<file path="src/rtl/rom_fetch_arbiter_pkg.sv">
// Shared types and defaults for the boot-ROM fetch arbiter.
// The state encoding is fixed so that it reads the same in waveforms and in the RTL.
package rom_fetch_arbiter_pkg;

  typedef enum logic [1:0] {
    ST_IDLE  = 2'd0,
    ST_BURST = 2'd1,
    ST_DRAIN = 2'd2
  } state_t;

  localparam logic [35:0] ROM_BASE_DEF  = 36'h1_0000_0000;
  localparam int          ROM_WORDS_DEF = 46;
  localparam int          WIDX_W        = 33;

endpackage

</file>
<file path="src/rtl/rom_fetch_arbiter_if.sv">
// Per-requester burst-read port: request channel plus registered response channel.
interface rom_fetch_arbiter_if #(
  parameter int LEN_W = 3
);

  logic             req_valid;
  logic             req_ready;
  logic [35:0]      req_addr;
  logic [LEN_W-1:0] req_len;
  logic             rsp_valid;
  logic             rsp_ready;
  logic [63:0]      rsp_data;
  logic             rsp_last;
  logic             rsp_err;

  modport master (
    output req_valid, req_addr, req_len, rsp_ready,
    input  req_ready, rsp_valid, rsp_data, rsp_last, rsp_err
  );

  modport slave (
    input  req_valid, req_addr, req_len, rsp_ready,
    output req_ready, rsp_valid, rsp_data, rsp_last, rsp_err
  );

endinterface

</file>
<file path="src/rtl/rom_fetch_arbiter_rr_arb2.sv">
// Two-input round-robin grant; the pointer remembers which requester was served last.
module rr_arb2 (
  input  logic       clk,
  input  logic       rst_n,
  input  logic [1:0] req,
  input  logic       accept,
  output logic [1:0] gnt
);

  // 1 = requester 1 was served last, so requester 0 wins a tie (reset state).
  logic last_1_q;

  assign gnt[0] = req[0] & (~req[1] |  last_1_q);
  assign gnt[1] = req[1] & (~req[0] | ~last_1_q);

  always_ff @(posedge clk or negedge rst_n) begin
    if (!rst_n) begin
      last_1_q <= 1'b1;
    end else if (accept) begin
      last_1_q <= gnt[1];
    end
  end

endmodule

</file>
<file path="src/rtl/rom_fetch_arbiter.sv">
// Round-robin burst sequencer in front of the boot ROM: one word per cycle into a
// registered, backpressured response slot owned by the granted requester.
module rom_fetch_arbiter
  import rom_fetch_arbiter_pkg::*;
#(
  parameter logic [35:0] ROM_BASE  = ROM_BASE_DEF,
  parameter int          ROM_WORDS = ROM_WORDS_DEF,
  parameter int          LEN_W     = 3
) (
  input  logic                clk,
  input  logic                rst_n,
  rom_fetch_arbiter_if.slave  if_bus,
  rom_fetch_arbiter_if.slave  dm_bus,
  output logic [35:0]         rom_addr,
  input  logic [63:0]         rom_data
);

  state_t              state_q, state_d;
  logic [WIDX_W-1:0]   waddr_q;
  logic [LEN_W-1:0]    cnt_q;
  logic                owner_q;   // 0 = if, 1 = dm
  logic                vld_q, last_q, err_q;
  logic [63:0]         data_q;

  logic [1:0]          req, gnt;
  logic                accept, load, own_ready, in_win;

  // One bit wider than the word index so base+words cannot wrap at the top of memory.
  function automatic logic in_window(input logic [WIDX_W-1:0] w);
    logic [WIDX_W:0] lo, hi, wx;
    lo = {1'b0, ROM_BASE[35:3]};
    hi = lo + (WIDX_W+1)'(ROM_WORDS);
    wx = {1'b0, w};
    return (wx >= lo) && (wx < hi);
  endfunction

  assign req = {dm_bus.req_valid, if_bus.req_valid};

  rr_arb2 u_arb (
    .clk    (clk),
    .rst_n  (rst_n),
    .req    (req),
    .accept (accept),
    .gnt    (gnt)
  );

  assign accept           = (state_q == ST_IDLE) && (req != 2'b00);
  assign if_bus.req_ready = (state_q == ST_IDLE) && gnt[0];
  assign dm_bus.req_ready = (state_q == ST_IDLE) && gnt[1];

  assign own_ready = owner_q ? dm_bus.rsp_ready : if_bus.rsp_ready;
  assign load      = (state_q == ST_BURST) && (!vld_q || own_ready);
  assign in_win    = in_window(waddr_q);
  assign rom_addr  = (state_q == ST_BURST) ? {waddr_q, 3'b000} : 36'd0;

  always_comb begin
    state_d = state_q;
    unique case (state_q)
      ST_IDLE:  if (accept) state_d = ST_BURST;
      ST_BURST: if (load && (cnt_q == '0)) state_d = ST_DRAIN;
      ST_DRAIN: if (own_ready) state_d = ST_IDLE;
      default:  state_d = ST_IDLE;
    endcase
  end

  always_ff @(posedge clk or negedge rst_n) begin
    if (!rst_n) state_q <= ST_IDLE;
    else        state_q <= state_d;
  end

  // Burst bookkeeping and the single shared response slot.
  always_ff @(posedge clk or negedge rst_n) begin
    if (!rst_n) begin
      waddr_q <= '0;
      cnt_q   <= '0;
      owner_q <= 1'b0;
      vld_q   <= 1'b0;
      last_q  <= 1'b0;
      err_q   <= 1'b0;
      data_q  <= '0;
    end else begin
      if (accept) begin
        waddr_q <= gnt[1] ? dm_bus.req_addr[35:3] : if_bus.req_addr[35:3];
        cnt_q   <= gnt[1] ? dm_bus.req_len : if_bus.req_len;
        owner_q <= gnt[1];
      end
      if (load) begin
        vld_q   <= 1'b1;
        data_q  <= in_win ? rom_data : 64'd0;
        err_q   <= !in_win;
        last_q  <= (cnt_q == '0);
        waddr_q <= waddr_q + WIDX_W'(1);
        cnt_q   <= cnt_q - LEN_W'(1);
      end else if ((state_q == ST_DRAIN) && own_ready) begin
        vld_q   <= 1'b0;
        data_q  <= '0;
        last_q  <= 1'b0;
        err_q   <= 1'b0;
      end
    end
  end

  // Only the owner sees the slot; the other port reads all zeros.
  assign if_bus.rsp_valid = vld_q  & ~owner_q;
  assign if_bus.rsp_last  = last_q & ~owner_q;
  assign if_bus.rsp_err   = err_q  & ~owner_q;
  assign if_bus.rsp_data  = owner_q ? 64'd0 : data_q;
  assign dm_bus.rsp_valid = vld_q  & owner_q;
  assign dm_bus.rsp_last  = last_q & owner_q;
  assign dm_bus.rsp_err   = err_q  & owner_q;
  assign dm_bus.rsp_data  = owner_q ? data_q : 64'd0;

endmodule

</file>
<file path="src/flat_wrapper.sv">
// flat-port wrapper written by rule: the top's interface ports become plain ports
module rom_fetch_arbiter_flat import rom_fetch_arbiter_pkg::*;
#(
  parameter logic [35:0] ROM_BASE  = ROM_BASE_DEF,
  parameter int          ROM_WORDS = ROM_WORDS_DEF,
  parameter int          LEN_W     = 3
)
  (clk, rst_n, rom_addr, rom_data, if_bus_req_valid, if_bus_req_addr, if_bus_req_len, if_bus_rsp_ready, if_bus_req_ready, if_bus_rsp_valid, if_bus_rsp_data, if_bus_rsp_last, if_bus_rsp_err, dm_bus_req_valid, dm_bus_req_addr, dm_bus_req_len, dm_bus_rsp_ready, dm_bus_req_ready, dm_bus_rsp_valid, dm_bus_rsp_data, dm_bus_rsp_last, dm_bus_rsp_err);
  rom_fetch_arbiter_if #(.LEN_W(LEN_W)) if_bus_i ();
  rom_fetch_arbiter_if #(.LEN_W(LEN_W)) dm_bus_i ();
  input  logic clk;
  input  logic rst_n;
  output logic [35:0] rom_addr;
  input  logic [63:0] rom_data;
  input wire logic [$bits(if_bus_i.req_valid)-1:0] if_bus_req_valid;
  input wire logic [$bits(if_bus_i.req_addr)-1:0] if_bus_req_addr;
  input wire logic [$bits(if_bus_i.req_len)-1:0] if_bus_req_len;
  input wire logic [$bits(if_bus_i.rsp_ready)-1:0] if_bus_rsp_ready;
  output wire logic [$bits(if_bus_i.req_ready)-1:0] if_bus_req_ready;
  output wire logic [$bits(if_bus_i.rsp_valid)-1:0] if_bus_rsp_valid;
  output wire logic [$bits(if_bus_i.rsp_data)-1:0] if_bus_rsp_data;
  output wire logic [$bits(if_bus_i.rsp_last)-1:0] if_bus_rsp_last;
  output wire logic [$bits(if_bus_i.rsp_err)-1:0] if_bus_rsp_err;
  input wire logic [$bits(dm_bus_i.req_valid)-1:0] dm_bus_req_valid;
  input wire logic [$bits(dm_bus_i.req_addr)-1:0] dm_bus_req_addr;
  input wire logic [$bits(dm_bus_i.req_len)-1:0] dm_bus_req_len;
  input wire logic [$bits(dm_bus_i.rsp_ready)-1:0] dm_bus_rsp_ready;
  output wire logic [$bits(dm_bus_i.req_ready)-1:0] dm_bus_req_ready;
  output wire logic [$bits(dm_bus_i.rsp_valid)-1:0] dm_bus_rsp_valid;
  output wire logic [$bits(dm_bus_i.rsp_data)-1:0] dm_bus_rsp_data;
  output wire logic [$bits(dm_bus_i.rsp_last)-1:0] dm_bus_rsp_last;
  output wire logic [$bits(dm_bus_i.rsp_err)-1:0] dm_bus_rsp_err;
  assign if_bus_i.req_valid = if_bus_req_valid;
  assign if_bus_i.req_addr = if_bus_req_addr;
  assign if_bus_i.req_len = if_bus_req_len;
  assign if_bus_i.rsp_ready = if_bus_rsp_ready;
  assign if_bus_req_ready = if_bus_i.req_ready;
  assign if_bus_rsp_valid = if_bus_i.rsp_valid;
  assign if_bus_rsp_data = if_bus_i.rsp_data;
  assign if_bus_rsp_last = if_bus_i.rsp_last;
  assign if_bus_rsp_err = if_bus_i.rsp_err;
  assign dm_bus_i.req_valid = dm_bus_req_valid;
  assign dm_bus_i.req_addr = dm_bus_req_addr;
  assign dm_bus_i.req_len = dm_bus_req_len;
  assign dm_bus_i.rsp_ready = dm_bus_rsp_ready;
  assign dm_bus_req_ready = dm_bus_i.req_ready;
  assign dm_bus_rsp_valid = dm_bus_i.rsp_valid;
  assign dm_bus_rsp_data = dm_bus_i.rsp_data;
  assign dm_bus_rsp_last = dm_bus_i.rsp_last;
  assign dm_bus_rsp_err = dm_bus_i.rsp_err;
  rom_fetch_arbiter #(.ROM_BASE(ROM_BASE), .ROM_WORDS(ROM_WORDS), .LEN_W(LEN_W)) u_core (.clk(clk), .rst_n(rst_n), .if_bus(if_bus_i), .dm_bus(dm_bus_i), .rom_addr(rom_addr), .rom_data(rom_data));
endmodule
</file>
<file path="config.mk">
export PLATFORM = asap7
export DESIGN_NAME = rom_fetch_arbiter_flat
export DESIGN_NICKNAME = d
export VERILOG_FILES = /design/src/rtl/rom_fetch_arbiter_pkg.sv /design/src/rtl/rom_fetch_arbiter_if.sv /design/src/rtl/rom_fetch_arbiter_rr_arb2.sv /design/src/rtl/rom_fetch_arbiter.sv /design/src/flat_wrapper.sv
export SDC_FILE = /design/constraint.sdc
export NUM_CORES = 1
export LEC_CHECK = 0
export ABC_AREA = 1
export BUFFER_PORTS_ARGS = -buffer_cell BUFx4_ASAP7_75t_R
export CAP_MARGIN = 5
export CORE_ASPECT_RATIO = 1.25
export CORE_MARGIN = 1
export CORE_UTILIZATION = 30
export CORNER = TC
export CTS_BUF_LIST = BUFx8_ASAP7_75t_R
export DETAILED_ROUTE_END_ITERATION = 8
export GPL_ROUTABILITY_DRIVEN = 0
export GPL_TIMING_DRIVEN = 0
export PLACE_DENSITY = 0.49
export SLEW_MARGIN = 20
export SYNTH_ARGS = -nofsm -noshare
export SYNTH_HDL_FRONTEND = slang
export SYNTH_SLANG_ARGS = --single-unit
</file>
<file path="constraint.sdc">
# times in ps, capacitances in fF
create_clock -name clk -period 350 [get_ports clk]
set_input_delay 35 -clock clk [delete_from_list [all_inputs] [get_ports clk]]
set_output_delay 35 -clock clk [all_outputs]
set_load 5 [all_outputs]
</file>
# Yosys cells after proc, flatten, opt, wreduce, memory -nomap -nowiden
# Index checks and enable logic that the tools add are counted.
[word_totals] regBits=107 word_cells=69
[classes] n_addsub=2 order_cmp=2 eq_ne=5 mux=21 n_bitwise=14 reduce_logical=16
[ops] cell="64-bit 2-to-1 mux" n=5
[ops] cell="33-bit 2-to-1 mux" n=3
[ops] cell="36-bit 2-to-1 mux" n=1
[ops] cell="33-bit by 1-bit adder with 33-bit output (second input constant)" n=1
[ops] cell="33-bit by 30-bit >= comparator with 1-bit output (second input constant)" n=1
[ops] cell="33-bit by 30-bit less-than comparator with 1-bit output (second input constant)" n=1
[ops] cell="3-bit 2-to-1 mux" n=3
[ops] cell="1-bit AND" n=8
[ops] cell="1-bit logical AND" n=7
[ops] cell="2-bit 2-to-1 mux" n=3
[ops] cell="2-bit case mux with 3 select lines" n=1
[ops] cell="2-bit nonzero test" n=3
[ops] cell="1-bit 2-to-1 mux" n=5
[ops] cell="2-bit by 1-bit != test with 1-bit output (second input constant)" n=2
[ops] cell="1-bit NOT" n=4
[ops] cell="3-bit logical NOT" n=1
[ops] cell="3-bit AND reduction" n=1
[ops] cell="3-bit by 1-bit subtractor with 3-bit output (second input constant)" n=1
[ops] cell="2-bit by 1-bit == test with 1-bit output (second input constant)" n=1
[ops] cell="2-bit == test (second input constant)" n=1
[ops] cell="1-bit logical NOT" n=2
[ops] cell="2-bit logical NOT" n=1
[ops] cell="2-bit != test (second input constant)" n=1
[ops] cell="1-bit bitwise OR" n=2
[ops] cell="1-bit logical OR" n=1

# Longest topological paths before layout
# Gate-level depths: netlist (run 1).
[depth] word_depth=6 depth_mapped=10 mapped_depth_nobuf=8

# By module
# A second synthesis (run 1) with hierarchy kept.
[unflattened] hier_cells=1070 hier_area_um2=126.525
[by_module_without_submodules] module="rom_fetch_arbiter" instances=1 cells_per_inst=1061 area_each_um2=125.505 seq_area_each_um2=40.182
[by_module_without_submodules] module="rr_arb2" instances=1 cells_per_inst=9 area_each_um2=1.021 seq_area_each_um2=0.379

# Least setup slack after synthesis (run 1)
# No wires, ideal clock.
[synth_path] path_kind="flip-flop to flip-flop" start="register u_core.state_q[1]" end="register u_core.data_q[10]" arrival_ps=283.4 required_ps=321.7 slack_ps=38.3 path_stages_with_launch=9 path_buffers=2 cell_sequence="DFFASRHQNx1 -> NAND2x1 -> AOI21x1 -> INVx2 -> AND2x2 -> BUFx4f -> BUFx3 -> NAND2x1 -> OAI21x1"
[synth_between] elab_chain_len=3 word_cells_on_any_way=6 cone_classes="2 x eq/ne; 1 x mux; 3 x reduce/logical"
[synth_rtl] element="start: declaration" line="rom_fetch_arbiter.sv:18" source="state_t state_q, state_d;"
[synth_rtl] element="start signal: assignment" line="rom_fetch_arbiter.sv:68" source="else state_q <= state_d;"
[synth_rtl] element="2-bit by 1-bit == test with 1-bit output or 2-bit == test (tied branches)" line="rom_fetch_arbiter.sv:52, rom_fetch_arbiter.sv:94"
[synth_rtl] element="1-bit logical AND, on equally long branches" line="rom_fetch_arbiter.sv:52, rom_fetch_arbiter.sv:94"
[synth_rtl] element="64-bit 2-to-1 mux or 2-bit nonzero test (tied branches)"
[synth_rtl] element="end signal: assignment" line="rom_fetch_arbiter.sv:89" source="data_q <= in_win ? rom_data : 64'd0;"
[synth_rtl] element="end: declaration" line="rom_fetch_arbiter.sv:23" source="logic [63:0] data_q;"
# Several ways; a longest one is shown, not always the timed one.
# A chain may end at the register's enable or synchronous reset.

# Worst setup path in the final report (run 1)
[layout_path] start="register u_core.owner_q" end="register u_core.data_q[62]"
[layout_between] elab_chain_len=4 word_cells_on_any_way=6 cone_classes="2 x mux; 4 x reduce/logical"
[layout_rtl] element="start: declaration" line="rom_fetch_arbiter.sv:21" source="logic owner_q;"
[layout_rtl] element="start signal: assignment" line="rom_fetch_arbiter.sv:85" source="owner_q <= gnt[1];"
[layout_rtl] element="1-bit 2-to-1 mux (*)" line="rom_fetch_arbiter.sv:51" source="assign own_ready = owner_q ? dm_bus.rsp_ready : if_bus.rsp_ready;"
[layout_rtl] element="1-bit logical OR" line="rom_fetch_arbiter.sv:52" source="assign load = (state_q == ST_BURST) && (!vld_q || own_ready);"
[layout_rtl] element="1-bit logical AND" line="rom_fetch_arbiter.sv:52"
[layout_rtl] element="64-bit 2-to-1 mux or 2-bit nonzero test (tied branches)"
# Mark *: on every way between the ends. The rest lies on a longest branch, timed or not.

==> run summary, run 1 <==
CTS sink count: 107
Syn Inst Count: 1060
CTS root buf: BUFx8
final net count: 1645
Port Buffers: 310
max cap viols: 0
DP HPWL: 3250 microns
Most used DFF post-synth: DFFASRHQNx1
switching pwr: 1.31 mW
drt drc: 0
fin crit share: 95.0%
die area: 503 sq um
most frequent cell after synthesis: NOR2x1
layout cell share with drive strength beyond 1: 34.1%
VDD IR max: 3580 uV
Worst-Skew Late Latency: 59 ps
Req. time, crit path: 389 ps
routed vias: 10200
H-tree Lvls: 3
Clock power frac: 9.8%
synthesized area: 125 sq um
M2 WL: 1520 microns
Top Family by Delay on Critical Path: buffers and inverters
core region area: 413 sq um
WS Path Type: reg2reg
gr ovfl total: 0
status: completed
combinational share of power: 71.7%
Pins Over Slew Limit: 0
Seq/Total Area, Yosys: 32.4%
Worst Hold Class: in2reg
Synth top area share: 32.4%
RR Startpoint: u_core.owner_q
Slew HR: 62.8%
I/O pins: 320
area grow syn2layout: 36.1%
startpoint types: flop
sequential power share: 18.5%
Cell Pwr Density: 14100 nW/um^2
nature of the critical path endpoint: flop
Hold Crit Start: rom_data[61]
Placed Area: 167 sq um
CP max stage cell: DFFASRHQNx1
Die Height: 24.8 microns
Max clock buf depth: 2
RSZ-0062 raised after global routing: false
Die W: 20.3 microns
Post-synth top cells: NOR2x1, NAND2x1, INVx1
GRT Resource Usage Total: 9.56%
worst hold margin: 4.91 ps
Routed Antenna Nets: 0
CP max FO: 10
P_int: 1.08 mW
Yosys reg bits: 107
cts bufs inserted: 9
DR WL/cell: 2.39 microns
Final Power: 2.39 mW
worst path buffer plus inverter count: 4
Fmax: 3010 MHz
Yosys cell types: 29
setup TNS: 0 ps
Layout Skew: 3.99 ps
Initial DRC Count: 176
Fin. Hold Viols: 0
Sw Ratio: 54.9%
design area: 170 sq um
M3 wire length: 1930 microns
Ys Warns: 1
Syn Area/Cell: 0.118 sq um
Final min period: 332 ps
pin count of the biggest net entering global routing: 39
Setup Viol. Count Final: 0
synth top area cells: DFFASRHQNx1, NOR2x1, NAND2x1
Vias per Instance: 6.09
Worst-Margin Slew: 119 ps
Async S/R FF share, synth: 100%
dominant cell type by area after synthesis: DFFASRHQNx1
Detailed Routing Iterations Pass 1: 4
first-pass GRT wire length: 5830 microns
Worst Setup SP: u_core.owner_q
# rows: 84
initial core utilization: 30.3%
slowest stage delay, CP: 56 ps
P_leak: 143 nW
final WL: 3990 microns
# diodes: 0
number of global-route vias before repair: 9617
CTS tree: built
CP arrival: 372 ps
clk slew on worst S/H paths: 21 ps
DR WL M4: 386 microns
worst path cell trace: BUFx2 > AND2x2 > AOI21x1 > AOI21x1 > INVx2 > AND2x2 > BUFx4f > BUFx3 > NAND2x1 > OAI21x1
-- path summary, 6_finish.rpt --
check | slack, ps | end | depth (start not counted)
setup / recovery | 18 | u_core.data_q[62] | 10
hold / removal | 5 | u_core.data_q[61] | 3
setup reg to reg | 18 | u_core.data_q[62] | 10
hold reg to reg | 56 | u_core.cnt_q[2] | 1
max in group asynchronous | 216 | u_core.data_q[63] | 6
min in group asynchronous | 11 | u_core.waddr_q[16] | 3
-- routing by layer --
metal | global-route usage, % | vias to the layer above | share of wire (%)
M5 | 2.61 | 2 | 3.7
M3 | 19.4 | 525 | 48
M4 | 3.70 | 125 | 9.7
M6 | 0 | 0 | 0
M1 | - | 4038 | -
M2 | 20.8 | 5481 | 38
M7 | 0 | - | 0
-- power by group through the flow --
| stage | Clock (mW) | Sequential (mW) | Combinational, mW |
|---|---|---|---|
| CTS | 0.241 | 0.444 | 1.73 |
| detailed placement | 0 | 0.451 | 1.73 |
| floorplan | 0 | 0.439 | 1.33 |
| global route | 0.253 | 0.447 | 1.81 |
| global placement | 0 | 0.452 | 1.72 |
| finish | 0.234 | 0.444 | 1.72 |
-- worst reg2reg max path, stage delays in order (launching register included) --
cell	delay, ps
DFFASRHQNx1	56
BUFx2	30
AND2x2	26
AOI21x1	19
AOI21x1	29
INVx2	28
AND2x2	29
BUFx4f	28
BUFx3	38
NAND2x1	20
OAI21x1	10
-- cells by family (layout without fill, tap and decap cells) --
| logic type | Yosys count | after routing | share of synthesized area, % |
|---|---|---|---|
| simple gates | 529 | 529 | 37.8 |
| compound gates | 224 | 224 | 20.2 |
| buf+inv | 192 | 525 | 8.73 |
| flops | 107 | 107 | 32.4 |
| xor+xnor | 6 | 6 | 0.769 |
| other cells | 2 | 110 | 0.0699 |
-- cell usage in the layout (no fill, tap or decap), types with 6 or more instances in the layout --
| master | n |
|---|---|
| BUFx4 | 310 |
| NOR3x1 | 9 |
| BUFx3 | 10 |
| AO21x1 | 38 |
| AND2x2 | 75 |
| TIEHIx1 | 107 |
| BUFx2 | 76 |
| AND3x1 | 6 |
| INVx1 | 108 |
| AND4x1 | 12 |
| OA21x2 | 8 |
| NOR2x1 | 226 |
| OAI21x1 | 107 |
| NAND2x1 | 192 |
| DFFASRHQNx1 | 107 |
| AOI21x1 | 58 |
| BUFx8 | 9 |
-- state kept, by name (all words and copies together) (netlist names) --
| signal | flops |
|---|---|
| u_core.data_q | 64 |
| u_core.waddr_q | 33 |
| u_core.cnt_q | 3 |
| u_core.state_q | 2 |
| u_core.err_q | 1 |
| u_core.last_q | 1 |
| u_core.owner_q | 1 |
| u_core.u_arb.last_1_q | 1 |
| u_core.vld_q | 1 |
-- per-stage QoR --
stage	worst slack [ps]	utilization (%)	instances
detailed placement	-15.5	40.6	1649
CTS	-5.59	41.2	1667
global route	0.598	41.2	1669
global placement	-14.9	40.3	1646
finish	17.7	41.2	1669
floorplan	38.3	-	1168
-- timing repair --
| item | CTS | global route |
|---|---|---|
| hold buffers | 3 | 1 |
| setup buffers | 0 | 1 |
| endpoints found under the hold margin | 21 | 1 |
| pin swaps | 0 | 1 |
| setup endpoints to repair | 93 | 41 |
| gates resized for setup | 1 | 5 |
-- area by class of cell --
class | count | area, sq um
Fill cell | 2306 | 243
Sequential cell | 107 | 40.6
Inverter | 110 | 4.84
Multi-Input combinational cell | 759 | 73.6
Clock inverter | 6 | 0.700
Clock buffer | 9 | 1.57
Tie cell | 110 | 4.81
Timing Repair Buffer | 318 | 33.1
Tap cell | 168 | 4.90
Buffer | 82 | 6.15
Power figures use the tool's default switching activity.
==> run 2: changes to the inputs <==
- RECOVER_POWER: not set -> 25
==> run 2 against run 1 <==
  * Combinational power about the same
  * Worst hold slack got worse by 0.080 ps
  * Core utilization down 0.16 points
  * Via count is 0.33% lower
  * Sequential share of layout area grew 0.090 points
  * First-iteration DRC count is 7.4% higher
  * Fmax is 0.44% lower
  * Flip-flop and latch count stayed put
  * Power shrank 0.12%
  * Critical path type unchanged
  * Critical endpoint unchanged
  * Largest power group unchanged
==> run summary, run 2 (same netlist as run 1, synthesis figures left out) <==
status: completed
nature of the critical path endpoint: flop
Worst-Margin Slew: 204 ps (+85.5 ps)
VDD IR max: 3580 uV (-0.17%)
Layout Skew: 3.79 ps (-0.201 ps)
CP max FO: 10 (unchanged)
hold path cells: 3 (unchanged)
register area: 40.6 sq um (unchanged)
Req. time, crit path: 389 ps (about the same)
routed vias: 10100 (-0.33%)
M3 wire length: 1920 microns (-0.41%)
Setup Viol. Count Final: 0 (unchanged)
Reg2Reg Depth: 10 (unchanged)
# rows: 84 (unchanged)
first-pass GRT wire length: 5830 microns (unchanged)
final WL: 3980 microns (-0.13%)
I/O pins: 320 (unchanged)
most common cell after layout, fill and taps aside: BUFx4
worst path cell trace: BUFx2 > AND2x2 > AOI21x1 > AOI21x1 > INVx2 > AND2x2 > BUFx4f > BUFx3 > NAND2x1 > OAI21x1
clk slew on worst S/H paths: 21 ps (about the same)
Die Height: 24.8 microns (unchanged)
Multi-input gate area: 73.6 sq um (unchanged)
startpoint types: flop
Initial DRC Count: 189 (+7.4%)
cts bufs inserted: 9 (unchanged)
Slew HR: 36.1% (-27 points)
critical path depth: 10 (unchanged)
Vias per Instance: 6.07 (-0.33%)
worst path buffer plus inverter count: 4 (unchanged)
number of global-route vias before repair: 9617 (unchanged)
layout cell share with drive strength beyond 1: 34.1% (unchanged)
CTS tree: built
Worst-Skew Late Latency: 59 ps (about the same)
fillers: 2310 (+0.17%)
M2 WL: 1540 microns (+1.1%)
drt drc: 0 (unchanged)
gr ovfl total: 0 (unchanged)
RSZ-0062 raised after global routing: false
Fmax: 3000 MHz (-0.44%)
Routed Antenna Nets: 0 (unchanged)
# diodes: 0 (unchanged)
die area: 503 sq um (unchanged)
CP max stage cell: DFFASRHQNx1
Final Power: 2.39 mW (-0.12%)
commonest non-fill, non-tap cells in the layout: BUFx4, NOR2x1, NAND2x1
CTS root buf: BUFx8
Cell Pwr Density: 14100 nW/um^2 (+0.26%)
initial core utilization: 30.3% (unchanged)
Die W: 20.3 microns (unchanged)
max FFs per register: 64 (unchanged)
CTS sink count: 107 (unchanged)
pin count of the biggest net entering global routing: 39 (unchanged)
core region area: 413 sq um (unchanged)
setup TNS: 0 ps (unchanged)
DP HPWL: 3250 microns (unchanged)
GRT Resource Usage Total: 9.56% (unchanged)
Pins Over Slew Limit: 0 (unchanged)
H-tree Lvls: 3 (unchanged)
DR WL M4: 373 microns (-3.4%)
final net count: 1645 (unchanged)
Top Family by Delay on Critical Path: buffers and inverters
fin util: 41.1% (-0.16 points)
slowest stage delay, CP: 56 ps (about the same)
register bank with the most flops: u_core.data_q
P_leak: 142 nW (-0.80%)
Max clock buf depth: 2 (unchanged)
Final min period: 334 ps (+1.46 ps)
CP arrival: 373 ps (about the same)
fin crit share: 95.4% (+0.42 points)
Detailed Routing Iterations Pass 1: 4 (unchanged)
Worst Hold Class: in2reg
Port Buffers: 310 (unchanged)
WS Path Type: reg2reg
max cap viols: 0 (unchanged)
Top Registers: u_core.data_q: 64 flops, u_core.waddr_q: 33 flops, u_core.cnt_q: 3 flops
Fin. Hold Viols: 0 (unchanged)
area grow syn2layout: 35.6%
DR WL/cell: 2.38 microns (-0.13%)
-- run 2: cell count changes in the layout (fill, tap and decap cells not counted) --
cell / previous run / this run
BUFx16f: 2 / 1
BUFx2: 76 / 79
BUFx24: 1 / 0
BUFx4: 310 / 309
-- run 2: power breakdown --
part | leakage (nW) | switching (mW) | internal [mW]
Combinational | 123 | 1.11 | 0.604
Clock | 2.70 | 0.138 | 0.0962
Sequential | 16.7 | 0.0666 | 0.377
-- run 2: final timing paths --
check	start	end	slack (ps)
worst max-delay path	u_core.owner_q	u_core.data_q[62]	16
worst min-delay path	rom_data[58]	u_core.data_q[58]	5
worst max register to register	u_core.owner_q	u_core.data_q[62]	16
worst min register to register	u_core.cnt_q[2]	u_core.cnt_q[2]	56
max in group asynchronous	rst_n	u_core.data_q[63]	70
min in group asynchronous	rst_n	u_core.waddr_q[16]	13
-- run 2: metrics by stage --
stage                     instances  instance area [sq um]  hold WS [ps]  worst slack (ps)
after detailed placement       1649                    167          48.2             -15.5
after global placement         1646                    166          56.0             -14.9
after global routing           1669                    170        0.0133             0.598
final                          1669                    170          4.83              16.2
after floorplan                1168                    130          8.33              38.3
after CTS                      1667                    170          1.37             -5.59
-- run 2: cell type report --
cell class	count	area share (%)
inverter	110	2.85
buffer	82	3.63
tie	110	2.84
clock inverter	6	0.413
multi-input combinational	759	43.4
clock buffer	9	0.929
timing repair buffer	318	19.1
sequential	107	23.9
tap	168	2.89
-- run 2: what timing repair did --
action	4_1_cts	5_1_grt
hold buffers	3	1
gates resized for setup	1	5
setup endpoints to repair	93	41
pin swaps	0	1
endpoints found under the hold margin	21	1
setup buffers	0	1
-- run 2: routing by layer --
layer  up-vias  share of wire (%)  global-route usage [%]
M6           0                  0                       0
M7           -                  0                       0
M2        5469                 39                    20.8
M4         123                9.4                    3.70
M3         507                 48                    19.4
M5           0                3.7                    2.61
M1        4038                  -                       -
-- run 2: worst min-delay path, cell delays in order --
cell,delay [ps]
BUFx4,22
NAND2x1,13
OAI21x1,10
==> run 3: changes to the inputs <==
- REMOVE_ABC_BUFFERS: not set -> 1
- SETUP_SLACK_MARGIN: not set -> 15.0
==> run 3 against run 2 <==
  * The run now ends with setup timing unresolved
  * Worst setup slack worse by 22 ps
  * Clock-buffer cell count up 1
  * Power up 24%
  * Die area unchanged
  * Wire length down 1.2%
  * First-iteration DRC count down 43%
  * Via count up 2.6%
  * Cell count up 2.1%
  * Core utilization up 4.3 points
  * Clock skew up 0.96 ps
  * Clock power up 13%
  * Global-route usage down 0.31 points
  * Critical path type unchanged
  * Largest power group unchanged
==> run summary, run 3 (same netlist as run 1, synthesis figures left out) <==
status: finished with violations
failing checks: setup timing
RR Startpoint: u_core.owner_q
# rows: 84 (unchanged)
area grow syn2layout: 49.7%
die area: 503 sq um (unchanged)
Slew HR: 35.8% (-0.28 points)
first-pass GRT wire length: 5720 microns (-2.0%)
VDD IR max: 4340 uV (+21%)
Die Height: 24.8 microns (unchanged)
Top Registers: u_core.data_q: 64 flops, u_core.waddr_q: 33 flops, u_core.cnt_q: 3 flops
Routed Antenna Nets: 0 (unchanged)
Die W: 20.3 microns (unchanged)
Max clock buf depth: 2 (unchanged)
CTS tree: built
worst path cell trace: BUFx3 > BUFx6f > AND2x4 > AOI21x1 > AOI21x1 > BUFx3 > BUFx12f > BUFx12f > INVx13 > AND2x4 > BUFx12f > BUFx12f > NAND2x2 > OAI21x1
core region area: 413 sq um (unchanged)
initial core utilization: 30.3% (unchanged)
CTS sink count: 107 (unchanged)
register bank with the most flops: u_core.data_q
DP HPWL: 2960 microns (-9.0%)
Req. time, crit path: 390 ps (about the same)
final net count: 1679 (+2.1%)
gr ovfl total: 0 (unchanged)
final WL: 3930 microns (-1.2%)
Vias per Instance: 6.10 (+0.45%)
DR WL/cell: 2.31 microns (-3.3%)
Final min period: 356 ps (+22.4 ps)
pin count of the biggest net entering global routing: 40 (+2.6%)
worst reg2reg endpoint: u_core.data_q[56]
design area: 187 sq um (+10%)
CTS root buf: BUFx8
fin worst setup slack: -6.23 ps (-22.4 ps)
startpoint types: flop
max cap viols: 0 (unchanged)
GRT Resource Usage Total: 9.25% (-0.31 points)
nature of the critical path endpoint: flop
CP max stage cell: DFFASRHQNx1
Cell Pwr Density: 15800 nW/um^2 (+12%)
layout cell share with drive strength beyond 1: 39.5% (+5.3 points)
slowest stage delay, CP: 68 ps (+11 ps)
most common cell after layout, fill and taps aside: BUFx4
pre-CTS setup slack: -246 ps (-231 ps)
fin crit share: 102% (+6.4 points)
WS Path Type: reg2reg
RSZ-0062 raised after global routing: true
Fin. Hold Viols: 0 (unchanged)
Reg2Reg Depth: 14 (+4)
routed vias: 10400 (+2.6%)
Worst Hold Class: in2reg
CP most frequent cell: BUFx12f
number of global-route vias before repair: 9676 (+0.61%)
CP max FO: 8 (-2)
R2R setup slack: -6 ps (-22 ps)
CP arrival: 397 ps (+23 ps)
Placed Area: 169 sq um (+0.64%)
Layout Skew: 4.74 ps (+0.957 ps)
hold path cells: 3 (unchanged)
max FFs per register: 64 (unchanged)
drt drc: 0 (unchanged)
Initial DRC Count: 107 (-43%)
Port Buffers: 310 (unchanged)
P_leak: 173 nW (+22%)
Detailed Routing Iterations Pass 1: 4 (unchanged)
Pins Over Slew Limit: 0 (unchanged)
H-tree Lvls: 3 (unchanged)
clk slew on worst S/H paths: 23 ps (+2 ps)
Worst-Skew Late Latency: 60 ps (about the same)
WHS Endpoint: u_core.data_q[63]
# diodes: 0 (unchanged)
Setup Viol. Count Final: 16 (+16)
fillers: 2232 (-3.4%)
commonest non-fill, non-tap cells in the layout: BUFx4, NOR2x1, NAND2x1
Fmax: 2810 MHz (-6.3%)
cts bufs inserted: 9 (unchanged)
Hold Crit Start: rom_data[63]
I/O pins: 320 (unchanged)
Worst-Margin Slew: 205 ps (+0.908 ps)
run 3: repair_timing:
| item | CTS | global route |
|---|---|---|
| endpoints found under the setup margin | 205 | 134 |
| hold endpoints to repair | 42 | 16 |
| gates cloned | 9 | 4 |
| pin swaps | 16 | 15 |
| gates resized for setup | 116 | 64 |
| hold buffers | 8 | 13 |
| setup buffers | 36 | 14 |
run 3: layout make-up:
cell class                 count  area [sq um]  area share [%]
timing repair inverter         4         0.642           0.343
multi-input combinational    760          77.7            41.5
tie                          110          4.81            2.57
tap                          168          4.90            2.62
clock inverter                 6          1.75           0.934
timing repair buffer         429          49.8            26.6
clock buffer                  10          1.75           0.934
inverter                     110          5.28            2.82
sequential                   107          40.6            21.7
run 3: layer usage:
| metal | global-route usage, % | routed length [microns] | vias up |
|---|---|---|---|
| M1 | - | - | 4108 |
| M2 | 20.5 | 1570 | 5679 |
| M3 | 18.5 | 1860 | 493 |
| M4 | 3.87 | 380 | 116 |
| M5 | 2.24 | 120 | 0 |
| M6 | 0 | 0 | 0 |
| M7 | 0 | 0 | - |
run 3: worst max path at each step:
stage / cells past startpoint / start / endpoint
final: 14 / u_core.owner_q / u_core.data_q[56]
after global routing: 14 / u_core.owner_q / u_core.data_q[56]
after CTS: 15 / u_core.owner_q / u_core.err_q
after detailed placement: 13 / u_core.owner_q / u_core.data_q[23]
after global placement: 7 / u_core.owner_q / u_core.data_q[48]
after floorplan: 7 / u_core.owner_q / u_core.data_q[11]
run 3: power breakdown:
part,leakage (nW),internal (mW),total (mW),switching [mW]
Combinational,153,0.989,2.18,1.19
Clock,3.35,0.112,0.265,0.153
Sequential,16.7,0.377,0.523,0.146
run 3: through the flow:
step	hold WS [ps]	TNS [ps]	util, %	total power, mW	cells
floorplan	8.33	-168632	-	1.73	1086
global placement	56.4	-236545	38.8	1.91	1564
detailed placement	55.9	-20128	40.8	2.24	1610
CTS	0.0891	-844	44.2	2.84	1677
global route	0.0864	-699	45.4	3.09	1704
finish	3.23	-46.4	45.4	2.97	1704
run 3: critical path: cells and delay by family, from the launching register on:
| kind | cells | cell delay [ps] |
|---|---|---|
| and+or+nand+nor | 3 | 54 |
| AOI/OAI and AO/OA | 3 | 42 |
| DFF | 1 | 68 |
| buffers and inverters | 8 | 156 |
